The PDK used here is IHP SG13G2 with a modified .lib file: the timing, capacitance and power values were changed, while the .lef, .gds and wire RC files are unchanged. All results below are for the modified .lib, and differ from what the original PDK gives.

[config.mk]
export PLATFORM = ihp-sg13g2
export DESIGN_NAME = pe_mac_sequencer
export DESIGN_NICKNAME = d
export VERILOG_FILES = /design/src/rtl/pe_mac_sequencer.sv
export SDC_FILE = /design/constraint.sdc
export NUM_CORES = 1
export LEC_CHECK = 0
export ABC_CLOCK_PERIOD_IN_PS = 14200
export BUFFER_PORTS_ARGS = -buffer_cell sg13g2_buf_2
export CORE_MARGIN = 22
export CORE_UTILIZATION = 29
export CTS_CLUSTER_SIZE = 7
export DETAILED_ROUTE_END_ITERATION = 16
export LIB_FILES = /design/modified/sg13g2_stdcell_typ_1p20V_25C.lib
export PLACE_DENSITY_LB_ADDON = 0.2
export SLEW_MARGIN = 0
export SYNTH_ARGS = -nofsm -noshare
export SYNTH_HDL_FRONTEND = slang
export SYNTH_SLANG_ARGS = --single-unit
[constraint.sdc]
create_clock -name clk -period 14.2 [get_ports clk]
set_input_delay 0 -clock clk [delete_from_list [all_inputs] [get_ports clk]]
set_output_delay 0 -clock clk [all_outputs]
set_load 0.03 [all_outputs]
[src/rtl/pe_mac_sequencer.sv]
// Per-PE MAC sequencer: walks an S-tap filter window over the ifmap spad, skips zero-flagged taps,
// holds each psum until psum_ready is seen, then pulses shift to slide the spad by one entry.
module pe_mac_sequencer #(
  parameter int MEM_DEPTH  = 12,
  parameter int DATA_WIDTH = 16,
  parameter int PSUM_WIDTH = 32,
  parameter int OUT_WIDTH  = 8,
  parameter int ADDR_WIDTH = $clog2(MEM_DEPTH)
) (
  input  logic                            clk,
  input  logic                            reset,
  input  logic                            start,
  input  logic [ADDR_WIDTH:0]             filt_len,
  input  logic [OUT_WIDTH-1:0]            num_out,
  input  logic [ADDR_WIDTH:0]             ifmap_count,
  input  logic                            zero_flag,
  input  logic [DATA_WIDTH-1:0]           ifmap_data,
  input  logic [DATA_WIDTH-1:0]           filt_data,
  output logic [ADDR_WIDTH-1:0]           ifmap_r_addr,
  output logic [ADDR_WIDTH-1:0]           filt_r_addr,
  output logic                            mac_en,
  output logic                            shift,
  output logic [PSUM_WIDTH-1:0]           psum_out,
  output logic                            psum_valid,
  input  logic                            psum_ready,
  output logic [OUT_WIDTH+ADDR_WIDTH-1:0] skip_count,
  output logic                            busy,
  output logic                            done,
  output logic                            cfg_err
);

  typedef enum logic [2:0] {ST_IDLE, ST_WAIT, ST_MAC, ST_OUT, ST_SHIFT, ST_DONE} state_t;

  localparam logic [ADDR_WIDTH:0] DEPTH = (ADDR_WIDTH+1)'(MEM_DEPTH);

  state_t                         state, state_nxt;
  logic [ADDR_WIDTH:0]            s_len;
  logic [OUT_WIDTH-1:0]           n_out;
  logic [OUT_WIDTH-1:0]           out_cnt;
  logic [ADDR_WIDTH-1:0]          k;
  logic signed [PSUM_WIDTH-1:0]   acc;
  logic                           err;
  logic                           cfg_bad;
  logic                           last_tap;
  logic signed [2*DATA_WIDTH-1:0] prod;
  logic signed [PSUM_WIDTH-1:0]   prod_ext;

  assign cfg_bad  = (filt_len == '0) || (num_out == '0) || (filt_len > DEPTH);
  assign last_tap = ({1'b0, k} == s_len - 1'b1);
  assign prod     = $signed(ifmap_data) * $signed(filt_data);
  assign prod_ext = PSUM_WIDTH'(prod);
  assign psum_out = acc;

  always_ff @(posedge clk) begin
    if (!reset) state <= ST_IDLE;
    else        state <= state_nxt;
  end

  always_comb begin
    state_nxt    = state;
    ifmap_r_addr = '0;
    filt_r_addr  = '0;
    mac_en       = 1'b0;
    shift        = 1'b0;
    psum_valid   = 1'b0;
    done         = 1'b0;
    cfg_err      = 1'b0;
    busy         = (state != ST_IDLE);
    case (state)
      ST_IDLE:  if (start) state_nxt = cfg_bad ? ST_DONE : ST_WAIT;
      ST_WAIT:  if (ifmap_count >= s_len) state_nxt = ST_MAC;
      ST_MAC: begin
        ifmap_r_addr = k;
        filt_r_addr  = k;
        mac_en       = !zero_flag;
        if (last_tap) state_nxt = ST_OUT;
      end
      ST_OUT: begin
        psum_valid = 1'b1;
        if (psum_ready) state_nxt = ST_SHIFT;
      end
      ST_SHIFT: begin
        shift     = 1'b1;
        state_nxt = (out_cnt + 1'b1 == n_out) ? ST_DONE : ST_WAIT;
      end
      ST_DONE: begin
        done      = 1'b1;
        cfg_err   = err;
        state_nxt = ST_IDLE;
      end
      default:  state_nxt = ST_IDLE;
    endcase
  end

  // Tap 0 restarts the accumulator, so a skipped first tap still clears the previous psum.
  always_ff @(posedge clk) begin
    if (!reset) begin
      s_len      <= '0;
      n_out      <= '0;
      out_cnt    <= '0;
      k          <= '0;
      acc        <= '0;
      skip_count <= '0;
      err        <= 1'b0;
    end else begin
      case (state)
        ST_IDLE: begin
          if (start) begin
            err <= cfg_bad;
            if (!cfg_bad) begin
              s_len      <= filt_len;
              n_out      <= num_out;
              out_cnt    <= '0;
              skip_count <= '0;
            end
          end
        end
        ST_MAC: begin
          acc <= ((k == '0) ? '0 : acc) + (zero_flag ? '0 : prod_ext);
          k   <= last_tap ? '0 : k + 1'b1;
          if (zero_flag && (skip_count != '1)) skip_count <= skip_count + 1'b1;
        end
        ST_SHIFT: out_cnt <= out_cnt + 1'b1;
        default: ;
      endcase
    end
  end

endmodule

[ihp-sg13g2_excerpts/config.mk]
# Excerpt of ihp-sg13g2/config.mk
# A value set with ?= is a default, which the design's own settings replace.
export DONT_USE_CELLS += \
sg13g2_lgcp_1 \
sg13g2_sighold \
sg13g2_slgcp_1 \
sg13g2_dfrbp_2
export CORE_MARGIN ?= 17.5
export PLACE_DENSITY ?= 0.65
export MIN_ROUTING_LAYER    ?= Metal2
export MAX_ROUTING_LAYER    ?= Metal5
[ihp-sg13g2_excerpts/tech.lef]
# Excerpt of ihp-sg13g2/lef/sg13g2_tech.lef
LAYER Metal1
  TYPE ROUTING ;
  DIRECTION HORIZONTAL ;
  PITCH 0.42 ;
  WIDTH 0.16 ;
END Metal1
LAYER Metal2
  TYPE ROUTING ;
  DIRECTION VERTICAL ;
  PITCH 0.48 ;
  WIDTH 0.20 ;
END Metal2
LAYER Metal3
  TYPE ROUTING ;
  DIRECTION HORIZONTAL ;
  PITCH 0.42 ;
  WIDTH 0.20 ;
END Metal3
LAYER Metal4
  TYPE ROUTING ;
  DIRECTION VERTICAL ;
  PITCH 0.48 ;
  WIDTH 0.20 ;
END Metal4
LAYER Metal5
  TYPE ROUTING ;
  DIRECTION HORIZONTAL ;
  PITCH 0.42 ;
  WIDTH 0.20 ;
END Metal5
# Excerpt of ihp-sg13g2/lef/sg13g2_stdcell.lef
SITE CoreSite
  CLASS CORE ;
  SIZE 0.48 BY 3.78 ;
END CoreSite
[ihp-sg13g2_excerpts/setRC.tcl]
# Excerpt of ihp-sg13g2/setRC.tcl
# Resistance in kohm and capacitance in pF, per um of wire. Final timing uses extracted values instead.
set_layer_rc -layer Metal2 -resistance 2.53519E-03 -capacitance 1.69121E-04
set_layer_rc -layer Metal3 -resistance 1.54329E-03 -capacitance 1.82832E-04
set_layer_rc -layer Metal4 -resistance 6.31424E-04 -capacitance 1.66454E-04
set_layer_rc -layer Metal5 -resistance 6.84051E-04 -capacitance 8.57431E-05
set_wire_rc -signal -resistance 2.07259E-03 -capacitance 1.73072E-04
set_wire_rc -clock -resistance 2.48603E-03 -capacitance 1.44812E-04
[ihp-sg13g2_excerpts/modified/cells.lib]
/* modified .lib (not the original values) */
/* Excerpt of the modified library that the flow read. Cells: for some kinds of gate, the type with
   the most total area after synthesis of run 1. It also covers part of the worst setup path after
   layout of run 1. Some of that path's arcs have their delay table, with only the index points near
   the path's slews and loads. Where several tables fit an arc's edges, the slowest sets its delay;
   tables that set no delay on this path are left out. The other tables are samples, cut to their
   first index points. Everything else is left out. */
/* /design/modified/sg13g2_stdcell_typ_1p20V_25C.lib (modified) */
library (sg13g2_stdcell_typ_1p20V_25C) {
  delay_model : table_lookup;
  capacitive_load_unit (1,pf);
  leakage_power_unit : "1pW";
  time_unit : "1ns";
  voltage_unit : "1V";
  nom_voltage : 1.2;
  power_lut_template (POWER_7x7ds1) {
    variable_1 : input_transition_time;
    variable_2 : total_output_net_capacitance;
  }
  lu_table_template (TIMING_DELAY_7x7ds1) {
    variable_1 : input_net_transition;
    variable_2 : total_output_net_capacitance;
  }
  power_lut_template (passive_POWER_7x1ds1) {
    variable_1 : input_transition_time;
  }
  cell (sg13g2_a21oi_1) {
    area : 9.072;
    cell_leakage_power : 171.716;
    pin (Y) {
      direction : "output";
      function : "!((A1*A2)+B1)";
    }
    pin (A1) {
      direction : "input";
      capacitance : 0.00412907;
    }
    pin (A2) {
      direction : "input";
      capacitance : 0.0041778;
    }
    pin (B1) {
      direction : "input";
      capacitance : 0.00394326;
    }
  }
  cell (sg13g2_a221oi_1) {
    area : 14.5152;
    pin (Y) {
      direction : "output";
      function : "!((A1*A2)+(B1*B2)+C1)";
      timing () {
        related_pin : "B1";
        timing_sense : negative_unate;
        timing_type : combinational;
        when : "(A1 * !A2 * B2 * !C1)";
        cell_rise (TIMING_DELAY_7x7ds1) {
          index_1 ("0.0966, 0.174");
          index_2 ("0.001, 0.0234");
          values ( \
            "0.181936, 0.485666", \
            "0.210963, 0.524356" \
          );
        }
      }
    }
    pin (A1) {
      direction : "input";
      capacitance : 0.00406417;
    }
    pin (A2) {
      direction : "input";
      capacitance : 0.00411338;
    }
    pin (B1) {
      direction : "input";
      capacitance : 0.00400661;
    }
    pin (B2) {
      direction : "input";
      capacitance : 0.00413821;
    }
    pin (C1) {
      direction : "input";
      capacitance : 0.00391258;
    }
  }
  cell (sg13g2_and2_1) {
    area : 9.072;
    cell_leakage_power : 271.092;
    pin (X) {
      direction : "output";
      function : "(A*B)";
      timing () {
        related_pin : "A";
        timing_sense : positive_unate;
        timing_type : combinational;
        cell_rise (TIMING_DELAY_7x7ds1) {
          index_1 ("0.0186, 0.0966, 0.174");
          index_2 ("0.001, 0.0234, 0.039");
          values ( \
            "0.105413, 0.21478, 0.284268", \
            "0.156595, 0.26751, 0.336876", \
            "0.190181, 0.30241, 0.372136" \
          );
        }
      }
    }
    pin (A) {
      direction : "input";
      capacitance : 0.00345788;
    }
    pin (B) {
      direction : "input";
      capacitance : 0.00344912;
    }
  }
  cell (sg13g2_buf_1) {
    area : 7.2576;
    cell_leakage_power : 225.047;
    pin (X) {
      direction : "output";
      function : "A";
      timing () {
        related_pin : "A";
        timing_sense : positive_unate;
        timing_type : combinational;
        cell_rise (TIMING_DELAY_7x7ds1) {
          index_1 ("0.0186, 0.0966, 0.174, 0.3294, 0.6408");
          index_2 ("0.0234, 0.039, 0.0648, 0.108");
          values ( \
            "0.132612, 0.182725, 0.265442, 0.403614", \
            "0.171612, 0.221806, 0.304393, 0.442778", \
            "0.196396, 0.246494, 0.329221, 0.46742", \
            "0.23311, 0.283114, 0.365467, 0.503503", \
            "0.286359, 0.335935, 0.418183, 0.555706" \
          );
        }
      }
    }
    pin (A) {
      direction : "input";
      capacitance : 0.00276134;
    }
  }
  cell (sg13g2_dfrbpq_1) {
    area : 48.9888;
    cell_leakage_power : 852.562;
    pin (Q) {
      direction : "output";
      function : "IQ";
      timing () {
        related_pin : "CLK";
        timing_sense : non_unate;
        timing_type : rising_edge;
        cell_rise (TIMING_DELAY_7x7ds1) {
          index_1 ("0.0186, 0.0966");
          index_2 ("0.001, 0.0234, 0.039");
          values ( \
            "0.211021, 0.299101, 0.357577", \
            "0.261742, 0.350598, 0.409231" \
          );
        }
      }
    }
    pin (CLK) {
      direction : "input";
      capacitance : 0.00279738;
      internal_power () {
        rise_power (passive_POWER_7x1ds1) {
          index_1 ("0.0186, 0.0966");
          values ( \
            "0.00850604, 0.00820859" \
          );
        }
      }
    }
    pin (D) {
      direction : "input";
      capacitance : 0.00143382;
    }
    pin (RESET_B) {
      direction : "input";
      capacitance : 0.00513753;
    }
    ff (IQ,IQN) {
      clear : "RESET_B'";
      clocked_on : "CLK";
      next_state : "D";
    }
  }
  cell (sg13g2_inv_1) {
    area : 5.4432;
    cell_leakage_power : 129.787;
    pin (Y) {
      direction : "output";
      function : "!(A)";
      timing () {
        related_pin : "A";
        timing_sense : negative_unate;
        timing_type : combinational;
        cell_rise (TIMING_DELAY_7x7ds1) {
          index_1 ("0.0186, 0.0966");
          index_2 ("0.001, 0.0234, 0.039");
          values ( \
            "0.0308471, 0.127345, 0.192206", \
            "0.0597501, 0.191068, 0.258513" \
          );
        }
      }
    }
    pin (A) {
      direction : "input";
      capacitance : 0.00341227;
    }
  }
  cell (sg13g2_mux2_1) {
    area : 18.144;
    cell_leakage_power : 374.435;
    pin (X) {
      direction : "output";
      function : "(!S*A0)+(S*A1)";
      timing () {
        related_pin : "A1";
        timing_sense : positive_unate;
        timing_type : combinational;
        cell_fall (TIMING_DELAY_7x7ds1) {
          index_1 ("0.0186, 0.0966, 0.174");
          index_2 ("0.001, 0.0234");
          values ( \
            "0.0882641, 0.156309", \
            "0.117094, 0.186038", \
            "0.138956, 0.209833" \
          );
        }
      }
    }
    pin (A0) {
      direction : "input";
      capacitance : 0.00394838;
    }
    pin (A1) {
      direction : "input";
      capacitance : 0.00409615;
    }
    pin (S) {
      direction : "input";
      capacitance : 0.00717144;
    }
  }
  cell (sg13g2_nand2_1) {
    area : 7.2576;
    cell_leakage_power : 90.1826;
    pin (Y) {
      direction : "output";
      function : "!(A*B)";
      timing () {
        related_pin : "B";
        timing_sense : negative_unate;
        timing_type : combinational;
        cell_fall (TIMING_DELAY_7x7ds1) {
          index_1 ("0.174, 0.3294, 0.6408");
          index_2 ("0.001, 0.0234");
          values ( \
            "0.0658344, 0.17476", \
            "0.0821765, 0.220352", \
            "0.103885, 0.291293" \
          );
        }
      }
      internal_power () {
        related_pin : "B";
        rise_power (POWER_7x7ds1) {
          index_1 ("0.0186, 0.0966");
          index_2 ("0.001, 0.0234");
          values ( \
            "0.0017647, 0.00189817", \
            "0.00162669, 0.00177502" \
          );
        }
      }
    }
    pin (A) {
      direction : "input";
      capacitance : 0.00323224;
    }
    pin (B) {
      direction : "input";
      capacitance : 0.00333549;
    }
  }
  cell (sg13g2_nor2_1) {
    area : 7.2576;
    cell_leakage_power : 89.5574;
    pin (Y) {
      direction : "output";
      function : "!(A+B)";
    }
    pin (A) {
      direction : "input";
      capacitance : 0.00322312;
    }
    pin (B) {
      direction : "input";
      capacitance : 0.0030942;
    }
  }
  cell (sg13g2_nor3_1) {
    area : 9.072;
    pin (Y) {
      direction : "output";
      function : "!(A+B+C)";
      timing () {
        related_pin : "C";
        timing_sense : negative_unate;
        timing_type : combinational;
        cell_fall (TIMING_DELAY_7x7ds1) {
          index_1 ("0.3294, 0.6408");
          index_2 ("0.001, 0.0234");
          values ( \
            "0.122573, 0.333987", \
            "0.153423, 0.455037" \
          );
        }
      }
    }
    pin (A) {
      direction : "input";
      capacitance : 0.00319164;
    }
    pin (B) {
      direction : "input";
      capacitance : 0.0032036;
    }
    pin (C) {
      direction : "input";
      capacitance : 0.00307269;
    }
  }
  cell (sg13g2_o21ai_1) {
    area : 9.072;
    cell_leakage_power : 269.743;
    pin (Y) {
      direction : "output";
      function : "!((A1+A2)*B1)";
      timing () {
        related_pin : "A2";
        timing_sense : negative_unate;
        timing_type : combinational;
        cell_fall (TIMING_DELAY_7x7ds1) {
          index_1 ("0.174, 0.3294");
          index_2 ("0.001, 0.0234");
          values ( \
            "0.0797876, 0.209511", \
            "0.0957199, 0.258862" \
          );
        }
      }
    }
    pin (A1) {
      direction : "input";
      capacitance : 0.00357384;
    }
    pin (A2) {
      direction : "input";
      capacitance : 0.00354104;
    }
    pin (B1) {
      direction : "input";
      capacitance : 0.00340221;
    }
  }
  cell (sg13g2_or2_1) {
    area : 9.072;
    cell_leakage_power : 190.726;
    pin (X) {
      direction : "output";
      function : "(A+B)";
      timing () {
        related_pin : "A";
        timing_sense : positive_unate;
        timing_type : combinational;
        cell_rise (TIMING_DELAY_7x7ds1) {
          index_1 ("0.174, 0.3294, 0.6408");
          index_2 ("0.001, 0.0234");
          values ( \
            "0.118672, 0.186713", \
            "0.15371, 0.223666", \
            "0.200724, 0.278378" \
          );
        }
      }
    }
    pin (A) {
      direction : "input";
      capacitance : 0.00261688;
    }
    pin (B) {
      direction : "input";
      capacitance : 0.00243495;
    }
  }
  cell (sg13g2_tiehi) {
    area : 7.2576;
    cell_leakage_power : 96.9704;
    pin (L_HI) {
      direction : "output";
      function : "1";
    }
  }
  cell (sg13g2_xnor2_1) {
    area : 14.5152;
    cell_leakage_power : 227.877;
    pin (Y) {
      direction : "output";
      function : "!(A^B)";
      internal_power () {
        related_pin : "B";
        rise_power (POWER_7x7ds1) {
          index_1 ("0.0186, 0.0966");
          index_2 ("0.001, 0.0234, 0.039");
          values ( \
            "0.00930695, 0.00926827, 0.00905712", \
            "0.00891244, 0.00909689, 0.00905207" \
          );
        }
      }
    }
    pin (A) {
      direction : "input";
      capacitance : 0.00781429;
    }
    pin (B) {
      direction : "input";
      capacitance : 0.00707275;
    }
  }
  cell (sg13g2_xor2_1) {
    area : 14.5152;
    pin (X) {
      direction : "output";
      function : "(A^B)";
      timing () {
        related_pin : "B";
        timing_sense : non_unate;
        timing_type : combinational;
        cell_rise (TIMING_DELAY_7x7ds1) {
          index_1 ("0.3294, 0.6408");
          index_2 ("0.039, 0.0648");
          values ( \
            "0.520149, 0.724823", \
            "0.643372, 0.867808" \
          );
        }
      }
    }
    pin (A) {
      direction : "input";
      capacitance : 0.00798593;
    }
    pin (B) {
      direction : "input";
      capacitance : 0.0071385;
    }
  }
}
(results with the modified .lib)
The excerpt's cells in the synthesized netlist of run 1
Cells by type: xnor2_1 (count 400, area 5806.1 um^2); nand2_1 (count 500, area 3628.8 um^2); dfrbpq_1 (count 73, area 3576.2 um^2); o21ai_1 (count 366, area 3320.4 um^2); xor2_1 (count 173, area 2511.1 um^2); a21oi_1 (count 242, area 2195.4 um^2); nor2_1 (count 275, area 1995.8 um^2); buf_1 (count 236, area 1712.8 um^2); and2_1 (count 131, area 1188.4 um^2); mux2_1 (count 54, area 979.8 um^2); a221oi_1 (count 60, area 870.9 um^2); or2_1 (count 94, area 852.8 um^2); nor3_1 (count 77, area 698.5 um^2); inv_1 (count 116, area 631.4 um^2); tiehi (count 1, area 7.3 um^2); types not in the excerpt (26) (count 730, area 8285.5 um^2); total (count 3528, area 38261.2 um^2).

Slew, load and delay along the final worst setup path of run 1
Loads are pin plus wire capacitance. Wire resistance can move a delay away from a plain table lookup.

Path type: input to register. Input arrival: 0.0000 ns.

Arc by arc: buf_2 (timing arc A->X, edges rise->rise, input wire delay 0.0001 ns, slew at the input 0.0001 ns, load 0.0272 pF, arc delay 0.1000 ns); buf_1 (timing arc A->X, edges rise->rise, input wire delay 0.0002 ns, slew at the input 0.0737 ns, load 0.0379 pF, arc delay 0.2064 ns); buf_1 (timing arc A->X, edges rise->rise, input wire delay 0.0006 ns, slew at the input 0.1836 ns, load 0.0405 pF, arc delay 0.2532 ns); buf_1 (timing arc A->X, edges rise->rise, input wire delay 0.0007 ns, slew at the input 0.1962 ns, load 0.0491 pF, arc delay 0.2832 ns); nand2_1 (timing arc B->Y, edges rise->fall, input wire delay 0.0021 ns, slew at the input 0.2361 ns, load 0.0134 pF, arc delay 0.1393 ns); xor2_1 (timing arc A->X, edges fall->fall, input wire delay 0.0001 ns, slew at the input 0.1100 ns, load 0.0160 pF, arc delay 0.2170 ns); xnor2_1 (timing arc B->Y, edges fall->fall, input wire delay 0.0002 ns, slew at the input 0.1532 ns, load 0.0039 pF, arc delay 0.1762 ns); nor2_1 (timing arc B->Y, edges fall->rise, input wire delay 0.0000 ns, slew at the input 0.0758 ns, load 0.0363 pF, arc delay 0.4374 ns); xor2_1 (timing arc B->X, edges rise->rise, input wire delay 0.0004 ns, slew at the input 0.5146 ns, load 0.0393 pF, arc delay 0.5959 ns); xnor2_1 (timing arc A->Y, edges rise->rise, input wire delay 0.0005 ns, slew at the input 0.5106 ns, load 0.0187 pF, arc delay 0.4002 ns); a21oi_1 (timing arc A2->Y, edges rise->fall, input wire delay 0.0001 ns, slew at the input 0.3193 ns, load 0.0055 pF, arc delay 0.2156 ns); a22oi_1 (timing arc A1->Y, edges fall->rise, input wire delay 0.0000 ns, slew at the input 0.1395 ns, load 0.0171 pF, arc delay 0.2887 ns); [14 not listed]; o21ai_1 (timing arc A1->Y, edges fall->rise, input wire delay 0.0001 ns, slew at the input 0.1800 ns, load 0.0276 pF, arc delay 0.3338 ns); or2_1 (timing arc A->X, edges rise->rise, input wire delay 0.0004 ns, slew at the input 0.3179 ns, load 0.0063 pF, arc delay 0.1676 ns); a221oi_1 (timing arc A1->Y, edges rise->fall, input wire delay 0.0001 ns, slew at the input 0.0445 ns, load 0.0056 pF, arc delay 0.1259 ns); a22oi_1 (timing arc A1->Y, edges fall->rise, input wire delay 0.0000 ns, slew at the input 0.1462 ns, load 0.0168 pF, arc delay 0.2889 ns); o21ai_1 (timing arc A2->Y, edges rise->fall, input wire delay 0.0003 ns, slew at the input 0.2598 ns, load 0.0170 pF, arc delay 0.1943 ns); a221oi_1 (timing arc B1->Y, edges fall->rise, input wire delay 0.0001 ns, slew at the input 0.1471 ns, load 0.0161 pF, arc delay 0.4096 ns); nor3_1 (timing arc C->Y, edges rise->fall, input wire delay 0.0002 ns, slew at the input 0.3871 ns, load 0.0040 pF, arc delay 0.1588 ns); nor3_1 (timing arc A->Y, edges fall->rise, input wire delay 0.0000 ns, slew at the input 0.1368 ns, load 0.0051 pF, arc delay 0.2414 ns); nand4_1 (timing arc D->Y, edges rise->fall, input wire delay 0.0000 ns, slew at the input 0.1853 ns, load 0.0079 pF, arc delay 0.1660 ns); xnor2_1 (timing arc B->Y, edges fall->fall, input wire delay 0.0000 ns, slew at the input 0.1124 ns, load 0.0051 pF, arc delay 0.1679 ns); mux2_1 (timing arc A1->X, edges fall->fall, input wire delay 0.0000 ns, slew at the input 0.0849 ns, load 0.0068 pF, arc delay 0.1304 ns); nor2_2 (timing arc B->Y, edges fall->rise, input wire delay 0.0001 ns, slew at the input 0.0418 ns, load 0.0025 pF, arc delay 0.0683 ns).

Arrival time: 9.5131 ns. Required time: 14.2975 ns. Path slack: 4.7844 ns.

(results with the modified .lib)
==> impl_metrics.csv, run 1 <==
group,metric,value,unit
place,place_ws,4490,ps
floorplanning,initial_core_util,29.4,%
global_routing,grt_pass1_vias,22100,
setup_path,crit_fanout,8,
sta,final.min_clock_period,9420,ps
global_routing,grt_pass1_wl,138000,um
global_routing,grtUsageTotal,6.79,%
floorplanning,dieArea,166000,um^2
drt,wl,89300,um
finish,regArea,3580,um^2
sta,drv_fanout,1,
yosys,yosysWarnings,1,
clock_tree,cts_hold_buf,0,
sta,maxSlewViolCount,0,
yosys,syn_area_per_cell,10.8,um^2
clock_tree,cts_sinks,73,
drt,viasPerCell,6.23,
finish,fin_util,29.8,%
clock_tree,cts_buffer_depth,2,
drt,drt-wirelength-per-cell,25.0,um
global_routing,antenna_found_initial,0,
floorplanning,coreArea,130000,um^2
sta,setup_viol,0,
sta,rsz0062_at_grt,"no",
pwr,p_int,1870,uW
place,place_congestion,0.498,
status,status,"finished, violations left",
finish,multi_input_comb_area,30800,um^2
pwr,irDropWorstVdd,4.07,mV
setup_path,worstSetupEndpointType,"register",
finish,area_growth,1.38,%
drt,drc,0,
sta,fin_worst_skew,6.60,ps
place,portBuffers,112,
pwr,pwr-share-comb,86.8,%
pwr,power.leakage,9.63,uW
setup_path,worst_ep_required_time,14300,ps
drt,ant_nets,0,
drt,dr_total_vias,22300,
setup_path,worst_path_max_delay_cell,"xor2_1",
clock_tree,clock-root-buffer,"buf_16",
global_routing,metal2_usage,14.8,%
run,cap_violations,0,
floorplanning,die_x,407,um
yosys,ys_seq_area_share,9.35,%
yosys,synthesis.area,38300,um^2
status,violations,"fanout limit",
clock_tree,tritoncts,"done",
sta,worst_pin_slew,879,ps
hold_path,min_path_type,"in -> reg",
yosys,ys_seq_elements,73,
setup_path,arrival,9510,ps
clock_tree,clk_pin_slew_worst_paths,30,ps
clock_tree,numCtsBuffers,17,
finish,antenna_cells,0,
sta,finalSetupTns,0,ps
setup_path,cp_slowest_stage_delay,600,ps
finish,drive_gt1_share,4.22,%
pwr,power.density,110,nW/um^2
sta,hold_viol,0,
floorplanning,num_rows,95,
clock_tree,post_cts.repair.setup_buffers,0,
pwr,power,4280,uW
setup_path,path_class,"in -> reg",
clock_tree,h-tree-depth,4,
pwr,p_sw,2410,uW
setup_path,start_kind,"primary input",
clock_tree,insertion_delay,270,ps
place,dpl.hpwl,77000,um
clock_tree,cts_resized,0,
floorplanning,tap_cells,0,
global_routing,grt_use_metal3,12.6,%
sta,hold_ws,40.2,ps
sta,setup_ws,4780,ps
pwr,clock_power_share,6.4,%
floorplanning,io_pins,113,
finish,nFillCells,9182,
global_routing,grt_max_degree,17,
sta,fmax,0.106,GHz
global_routing,grt_use_metal4,0,%
drt,drt-initial-drc-count,876,
global_routing,grt_busiest_layer,"Metal2",
yosys,synth_cells,3528,
pwr,swShare,56.2,%
floorplanning,die_h,407,um
global_routing,grt.overflow.total,0,
pwr,seq_power_share,6.8,%
drt,first_pass_iters,4,
yosys,synth_cell_types,41,
sta,timing.final.crit_share,66.3,%
sta,slew_headroom,65.0,%
finish,finalNetCount,3628,
==> layout make-up <==
| class | instances | share of cell area, % |
|---|---|---|
| inverter | 117 | 1.65 |
| multi-input combinational | 2990 | 79.5 |
| tie | 73 | 1.37 |
| sequential | 73 | 9.22 |
| timing repair buffer | 301 | 6.15 |
| clock buffer | 24 | 2.12 |
==> power by group through the flow <==
stage / combinational, uW / clock, uW / sequential (uW)
finish: 3720 / 275 / 292
detailed placement: 3730 / 0 / 295
CTS: 3740 / 273 / 293
global route: 4150 / 280 / 298
floorplan: 3240 / 0 / 289
global placement: 3720 / 0 / 295
==> flip-flops by register name, summed over array words and instances (netlist names) <==
| signal | cells |
|---|---|
| err | 1 |
| k | 4 |
| n_out | 8 |
| out_cnt | 8 |
| psum_out | 32 |
| s_len | 5 |
| skip_count | 12 |
| state | 3 |
==> logic make-up after synthesis <==
| kind of cell | after synthesis | share of synthesized area, % |
|---|---|---|
| XOR/XNOR | 573 | 21.7 |
| AO/OA/AOI/OAI | 886 | 23.4 |
| flip-flops | 73 | 9.35 |
| multiplexers | 54 | 2.56 |
| buffers and inverters | 464 | 10.0 |
| AND/OR/NAND/NOR | 1477 | 32.9 |
| other | 1 | 0.0190 |
==> final timing paths <==
kind | slack (ps) | cells past startpoint | from | endpoint
worst max-delay path | 4780 | 38 | ifmap_data[2] | psum_out[31]
worst min-delay path | 40 | 2 | reset | s_len[0]
worst max register to register | 5920 | 34 | psum_out[0] | psum_out[31]
worst min register to register | 450 | 2 | err | err
==> layout by cell type (no fill, tap or decap), drive strengths merged <==
| cell | count |
|---|---|
| nor2b | 47 |
| inv | 117 |
| nand2b | 65 |
| o21ai | 366 |
| xnor2 | 400 |
| or2 | 94 |
| mux2 | 54 |
| nand3b | 13 |
| a221oi | 60 |
| nand4 | 68 |
| a21oi | 244 |
| and3 | 31 |
| nand2 | 504 |
| nor2 | 280 |
| and4 | 14 |
| a21o | 96 |
| dfrbpq | 73 |
| nor4 | 23 |
| buf | 325 |
| xor2 | 173 |
| and2 | 131 |
| or4 | 13 |
| a22oi | 120 |
| nor3 | 81 |
| tiehi | 73 |
| or3 | 21 |
| nand3 | 92 |
==> synth_stat cells <==
cell             n  share of area, %
buf_4           41               1.6
or4_1           13              0.49
nand4_1         68               1.9
nand2_2          4              0.11
buf_1          236               4.5
and2_1         131               3.1
nor2_1         275               5.2
inv_1          116               1.7
buf_8           15              0.92
inv_2            1             0.019
tiehi            1             0.019
or3_2            1             0.038
or2_1           94               2.2
a21oi_1        242               5.7
xnor2_1        400                15
dlygate4sd2_1    1             0.038
a21o_2           2             0.076
and3_2           2             0.066
nor3_2           4              0.17
nand3_1         92               2.2
nor4_2           1             0.057
o21ai_1        366               8.7
and3_1          29              0.96
nor2_2           5              0.14
a22oi_1        120               3.4
nand2_1        500               9.5
buf_2           53               1.3
nor4_1          22              0.63
dfrbpq_1        73               9.3
nor2b_1         47               1.1
nor3_1          77               1.8
and4_1          14              0.53
xor2_1         173               6.6
mux2_1          54               2.6
buf_16           1              0.12
a21oi_2          2             0.076
nand2b_1        65               1.5
a21o_1          94               3.1
or3_1           20              0.66
a221oi_1        60               2.3
nand3b_1        13              0.43
==> per-stage QoR <==
step           cell area [um^2]  instances
2_1_floorplan             38800       3600
3_3_place_gp              38000       3554
3_5_place_dp              38000       3554
4_1_cts                   38800       3578
5_1_grt                   38800       3578
6_report                  38800       3578
==> per-layer routing <==
metal | routed length (um) | share of wire [%]
Metal2 | 43400 | 49
Metal3 | 44800 | 50
Metal4 | 1150 | 1.3
Metal5 | 0 | 0
==> worst max-delay path: cells and delay by family <==
kind	cells	cell delay (ps)
xor+xnor	6	1790
mux	1	130
compound gates	17	4610
buf+inv	4	840
simple gates	10	2140
No activity file was read; power rests on OpenSTA's default activity.
==> inputs of run 2 (changes only) <==
ABC_CLOCK_PERIOD_IN_PS = 9100   (was 14200)
clock period = 9.1 ns   (was 14.2 ns; I/O delays follow)
(results with the modified .lib)
==> run 2 against run 1 <==
Global-route usage grew 0.21 points. The flow still finishes with violations (fanout limit). Non-clock buffer count increased by 109. Via count is 1.5% higher. Count of clock-buffer cells in the layout stayed put. Sequential cell count did not move. Critical path depth unchanged. Clock skew grew 0.56 ps.
==> impl_metrics.csv, run 2 (synthesized netlist as in run 1, its figures left out) <==
group,metric,value,unit
clock_tree,tritoncts,"done",
drt,drt-initial-drc-count,886,
drt,wl_metal4,1570,um
setup_path,start_kind,"primary input",
setup_path,cp-endpoint,"psum_out[31]",
setup_path,worstRegToRegCells,35,
sta,timing.final.crit_share,92.1,%
place,portBuffers,112,
finish,mostFrequentLayoutCells,"nand2_1, xnor2_1, o21ai_1, nor2_1, buf_1",
finish,multi_input_comb_area,30900,um^2
pwr,irDropWorstVdd,22.9,mV
status,violations,"fanout limit",
pwr,power.density,174,nW/um^2
finish,finalNonFillerCells,3687,
clock_tree,h-tree-depth,4,
setup_path,worst_path_most_repeated_cell,"a221oi_1",
drt,dr_total_vias,22600,
setup_path,path_class,"in -> reg",
global_routing,grt_pass1_wl,142000,um
drt,wl_metal2,45400,um
global_routing,antenna_found_initial,0,
sta,setup_viol,0,
drt,first_pass_iters,5,
setup_path,crit_fanout,8,
sta,slew_headroom,64.5,%
setup_path,r2r_start,"psum_out[0]",
clock_tree,clock-root-buffer,"buf_16",
finish,largest_reg_flops,32,
place,place_ws,-184,ps
sta,hold_ws,48.6,ps
sta,drv_fanout,1,
place,dpl.hpwl,78600,um
clock_tree,clk_pin_slew_worst_paths,30,ps
run,cap_violations,0,
clock_tree,insertion_delay,270,ps
sta,worst_pin_slew,891,ps
setup_path,cp_slowest_stage_delay,440,ps
finish,fin_util,30.5,%
floorplanning,tap_cells,0,
place,place_inst,3602,
sta,setup_ws,715,ps
floorplanning,die_x,407,um
setup_path,critical_path.reg2reg.endpoint,"psum_out[31]",
setup_path,cp-startpoint,"filt_data[6]",
floorplanning,io_pins,113,
finish,final_common_cell,"nand2_1",
drt,wl_metal3,45200,um
drt,wl,92200,um
pwr,power.leakage,9.51,uW
hold_path,min_path_type,"in -> reg",
setup_path,worst_ep_required_time,9190,ps
floorplanning,coreArea,130000,um^2
clock_tree,numCtsBuffers,17,
drt,routed.top_layer,"Metal5",
setup_path,rrSetupSlack,1260,ps
finish,nFillCells,9256,
clock_tree,cts_hold_buf,0,
finish,regArea,3580,um^2
finish,finalNetCount,3737,
clock_tree,cts_sinks,73,
sta,final.min_clock_period,8380,ps
sta,maxSlewViolCount,0,
setup_path,arrival,8480,ps
status,status,"finished, violations left",
floorplanning,die_h,407,um
floorplanning,initial_core_util,29.4,%
finish,drive_gt1_share,5.32,%
pwr,power,6930,uW
finish,area_growth,3.80,%
global_routing,grt_pass1_vias,22400,
drt,drc,0,
sta,fmax,0.119,GHz
setup_path,worstSetupEndpointType,"register",
sta,hold_viol,0,
place,place_congestion,0.504,
finish,antenna_cells,0,
clock_tree,cts_buffer_depth,2,
drt,viasPerCell,6.13,
floorplanning,dieArea,166000,um^2
global_routing,grt.overflow.total,0,
drt,ant_nets,0,
global_routing,grtUsageTotal,7.00,%
setup_path,worst_path_max_delay_cell,"a221oi_1",
global_routing,grt_max_degree,17,
sta,fin_worst_skew,7.16,ps
floorplanning,num_rows,95,
drt,drt-wirelength-per-cell,25.0,um
==> run 2: changes by cell type in the layout (fill, tap and decap cells not counted) <==
cell	delta
buf_4	+1
nor3_2	+3
nor2b_1	-1
a21oi_1	-4
a21oi_2	+4
buf_8	+1
buf_2	+35
nor3_1	-3
buf_1	+72
nor2b_2	+1
==> run 2: worst max-delay path: cells and delay by family <==
family,cells,cell delay (ps)
AO/OA/AOI/OAI,16,3940
XOR/XNOR,3,800
buffers and inverters,4,700
multiplexers,2,290
AND/OR/NAND/NOR,13,2730
==> run 2: worst min path at each step <==
stage,from,to,depth (start not counted)
final,start,err,3
after global routing,num_out[1],n_out[1],3
after CTS,start,err,3
after detailed placement,start,err,3
after global placement,start,err,3
after floorplan,start,err,2
==> run 2: stage by stage <==
stage | cell area [um^2] | TNS [ps]
after detailed placement | 38300 | -184
final | 39700 | 0
after floorplan | 38800 | 0
after CTS | 39200 | 0
after global placement | 38300 | -101
after global routing | 39700 | -24.8
==> run 2: layout make-up <==
class | count | share of cell area (%)
clock buffer | 24 | 2.07
inverter | 117 | 1.61
multi-input combinational | 2990 | 77.8
sequential | 73 | 9.00
tie | 73 | 1.33
timing repair buffer | 410 | 8.22
==> run 2: repair_timing <==
item / CTS / global route
gates resized for setup: 0 / 8
setup endpoints to repair: 0 / 6
setup buffers: 0 / 61
==> run 2: where the power goes <==
part | switching [uW] | internal (uW) | total, uW
combinational | 3660 | 2390 | 6050
sequential | 57.7 | 396 | 453
clock | 124 | 289 | 422
total | 3840 | 3080 | 6930
==> run 2: layer usage <==
metal   track usage (%)  up-vias
Metal4           0.0608        2
Metal5                0        -
Metal1                -    12100
Metal2             15.5    10200
Metal3             12.7      249
==> inputs of run 3 (changes only) <==
GPL_TIMING_DRIVEN = 0   (was unset)
(results with the modified .lib)
==> run 3 against run 2 <==
The flow now finishes without violations. Non-clock buffer count is 284 higher. Worst hold slack worse by 16 ps. First-iteration DRC count is 60% higher. Sequential cell count stayed put. Worst setup slack worse by 93 ps. Register-to-register slack worse by 20 ps. Fmax is 1.1% lower. Critical path type unchanged. Largest cell class unchanged.
==> impl_metrics.csv, run 3 (synthesized netlist as in run 1, its figures left out) <==
group,metric,value,unit
floorplanning,die_x,407,um
global_routing,antenna_found_initial,0,
global_routing,grt_use_metal4,0.332,%
clock_tree,clk_pin_slew_worst_paths,20,ps
finish,antenna_cells,0,
sta,setup_viol,0,
global_routing,grt.overflow.total,0,
drt,wl_metal3,50500,um
sta,fin_worst_skew,5.58,ps
floorplanning,coreArea,130000,um^2
floorplanning,initial_core_util,29.4,%
finish,area_growth,12.6,%
global_routing,grt_pass1_wl,167000,um
sta,maxSlewViolCount,0,
clock_tree,numCtsBuffers,25,
drt,wl,111000,um
setup_path,cp_slowest_stage_delay,400,ps
drt,wl_metal2,54800,um
drt,drt-wirelength-per-cell,28.0,um
setup_path,worst_ep_required_time,9210,ps
global_routing,grt_busiest_layer,"Metal2",
setup_path,worstSetupEndpointType,"register",
place,dpl.hpwl,94800,um
run,cap_violations,0,
hold_path,min_path_type,"in -> reg",
sta,timing.final.crit_share,93.2,%
drt,drt-initial-drc-count,1422,
place,place_congestion,0.494,
pwr,irDropWorstVdd,12.6,mV
finish,nFillCells,9091,
finish,largest_reg_flops,32,
floorplanning,num_rows,95,
status,status,"complete, no violations",
clock_tree,insertion_delay,290,ps
floorplanning,tap_cells,0,
drt,wl_metal4,5850,um
setup_path,worst_path_max_delay_cell,"xnor2_1",
sta,fmax,0.118,GHz
finish,drive_gt1_share,8.80,%
clock_tree,tritoncts,"done",
setup_path,crit_fanout,8,
clock_tree,cts_buffer_depth,3,
finish,final_common_cell,"nand2_1",
setup_path,path_class,"in -> reg",
finish,finalNetCount,4029,
global_routing,grt_use_metal3,14.2,%
drt,drc,0,
floorplanning,die_h,407,um
finish,finalNonFillerCells,3979,
place,place_inst,3833,
floorplanning,io_pins,113,
finish,fin_util,33.1,%
drt,viasPerCell,6.28,
drt,dr_total_vias,25000,
sta,hold_viol,0,
finish,mostFrequentLayoutCells,"nand2_1, buf_1, xnor2_1, o21ai_1, nor2_1",
clock_tree,clock-root-buffer,"buf_16",
setup_path,start_kind,"primary input",
place,portBuffers,88,
clock_tree,cts_sinks,73,
drt,ant_nets,0,
global_routing,grtUsageTotal,8.52,%
sta,final.min_clock_period,8480,ps
drt,first_pass_iters,5,
sta,drv_fanout,0,
pwr,power.leakage,9.28,uW
setup_path,arrival,8590,ps
sta,hold_ws,32.1,ps
global_routing,metal2_usage,20.1,%
floorplanning,dieArea,166000,um^2
sta,worst_pin_slew,883,ps
clock_tree,h-tree-depth,4,
setup_path,worst_path_most_repeated_cell,"buf_4",
global_routing,grt_max_degree,9,
global_routing,grt_pass1_vias,24200,
pwr,power.density,182,nW/um^2
sta,slew_headroom,64.8,%
-- run 3: routing by layer --
layer	share of wire (%)	vias up
Metal4	5.2	19
Metal2	49	11600
Metal5	0.27	-
Metal1	-	12700
Metal3	45	659
-- run 3: through the flow --
step / worst slack (ps) / power (uW) / setup TNS, ps / area, um^2
final: 622 / 7820 / 0 / 43100
after global routing: -29.4 / 8540 / -29.4 / 43100
after CTS: 10.5 / 7540 / 0 / 42200
after detailed placement: -1550 / 6710 / -8250 / 40600
after global placement: -571 / 6630 / -1800 / 39600
after floorplan: 1410 / 5510 / 0 / 38800
-- run 3: worst max-delay path, delay by kind of cell --
kind                      cells  cell delay [ps]
and+or+nand+nor              12             1780
AOI/OAI and AO/OA            15             2900
buffers and inverters        17             2630
muxes                         1              130
xor gates and xnor gates      5             1160
-- run 3: worst paths after layout --
check	from	end	slack (ps)	cells after the start
worst max-delay path	ifmap_data[1]	psum_out[31]	620	50
worst min-delay path	start	err	30	3
worst max register to register	k[1]	psum_out[31]	1240	40
worst min register to register	psum_out[14]	psum_out[14]	440	2
-- run 3: timing repair --
| action | in CTS | in global routing |
|---|---|---|
| setup buffers | 34 | 80 |
| pin swaps | 24 | 82 |
| setup endpoints to repair | 7 | 6 |
| gates resized for setup | 15 | 59 |
| cloned | 0 | 0 |
| hold buffers | 0 | 0 |
-- run 3: area by class of cell --
type / count / area (um^2) / area share, %
inverters: 117 / 640 / 1.49
clock buffers: 32 / 1180 / 2.75
flip-flops and latches: 73 / 3580 / 8.30
multi-input cells: 2990 / 31000 / 72.1
repair buffers: 347 / 2890 / 6.70
tie cells: 73 / 530 / 1.23
plain buffers: 347 / 3220 / 7.47
-- run 3: power by group --
part	total [uW]	switching (uW)	internal (uW)
clock	588	156	423
combinational	6810	4040	2770
sequential	423	26.8	396
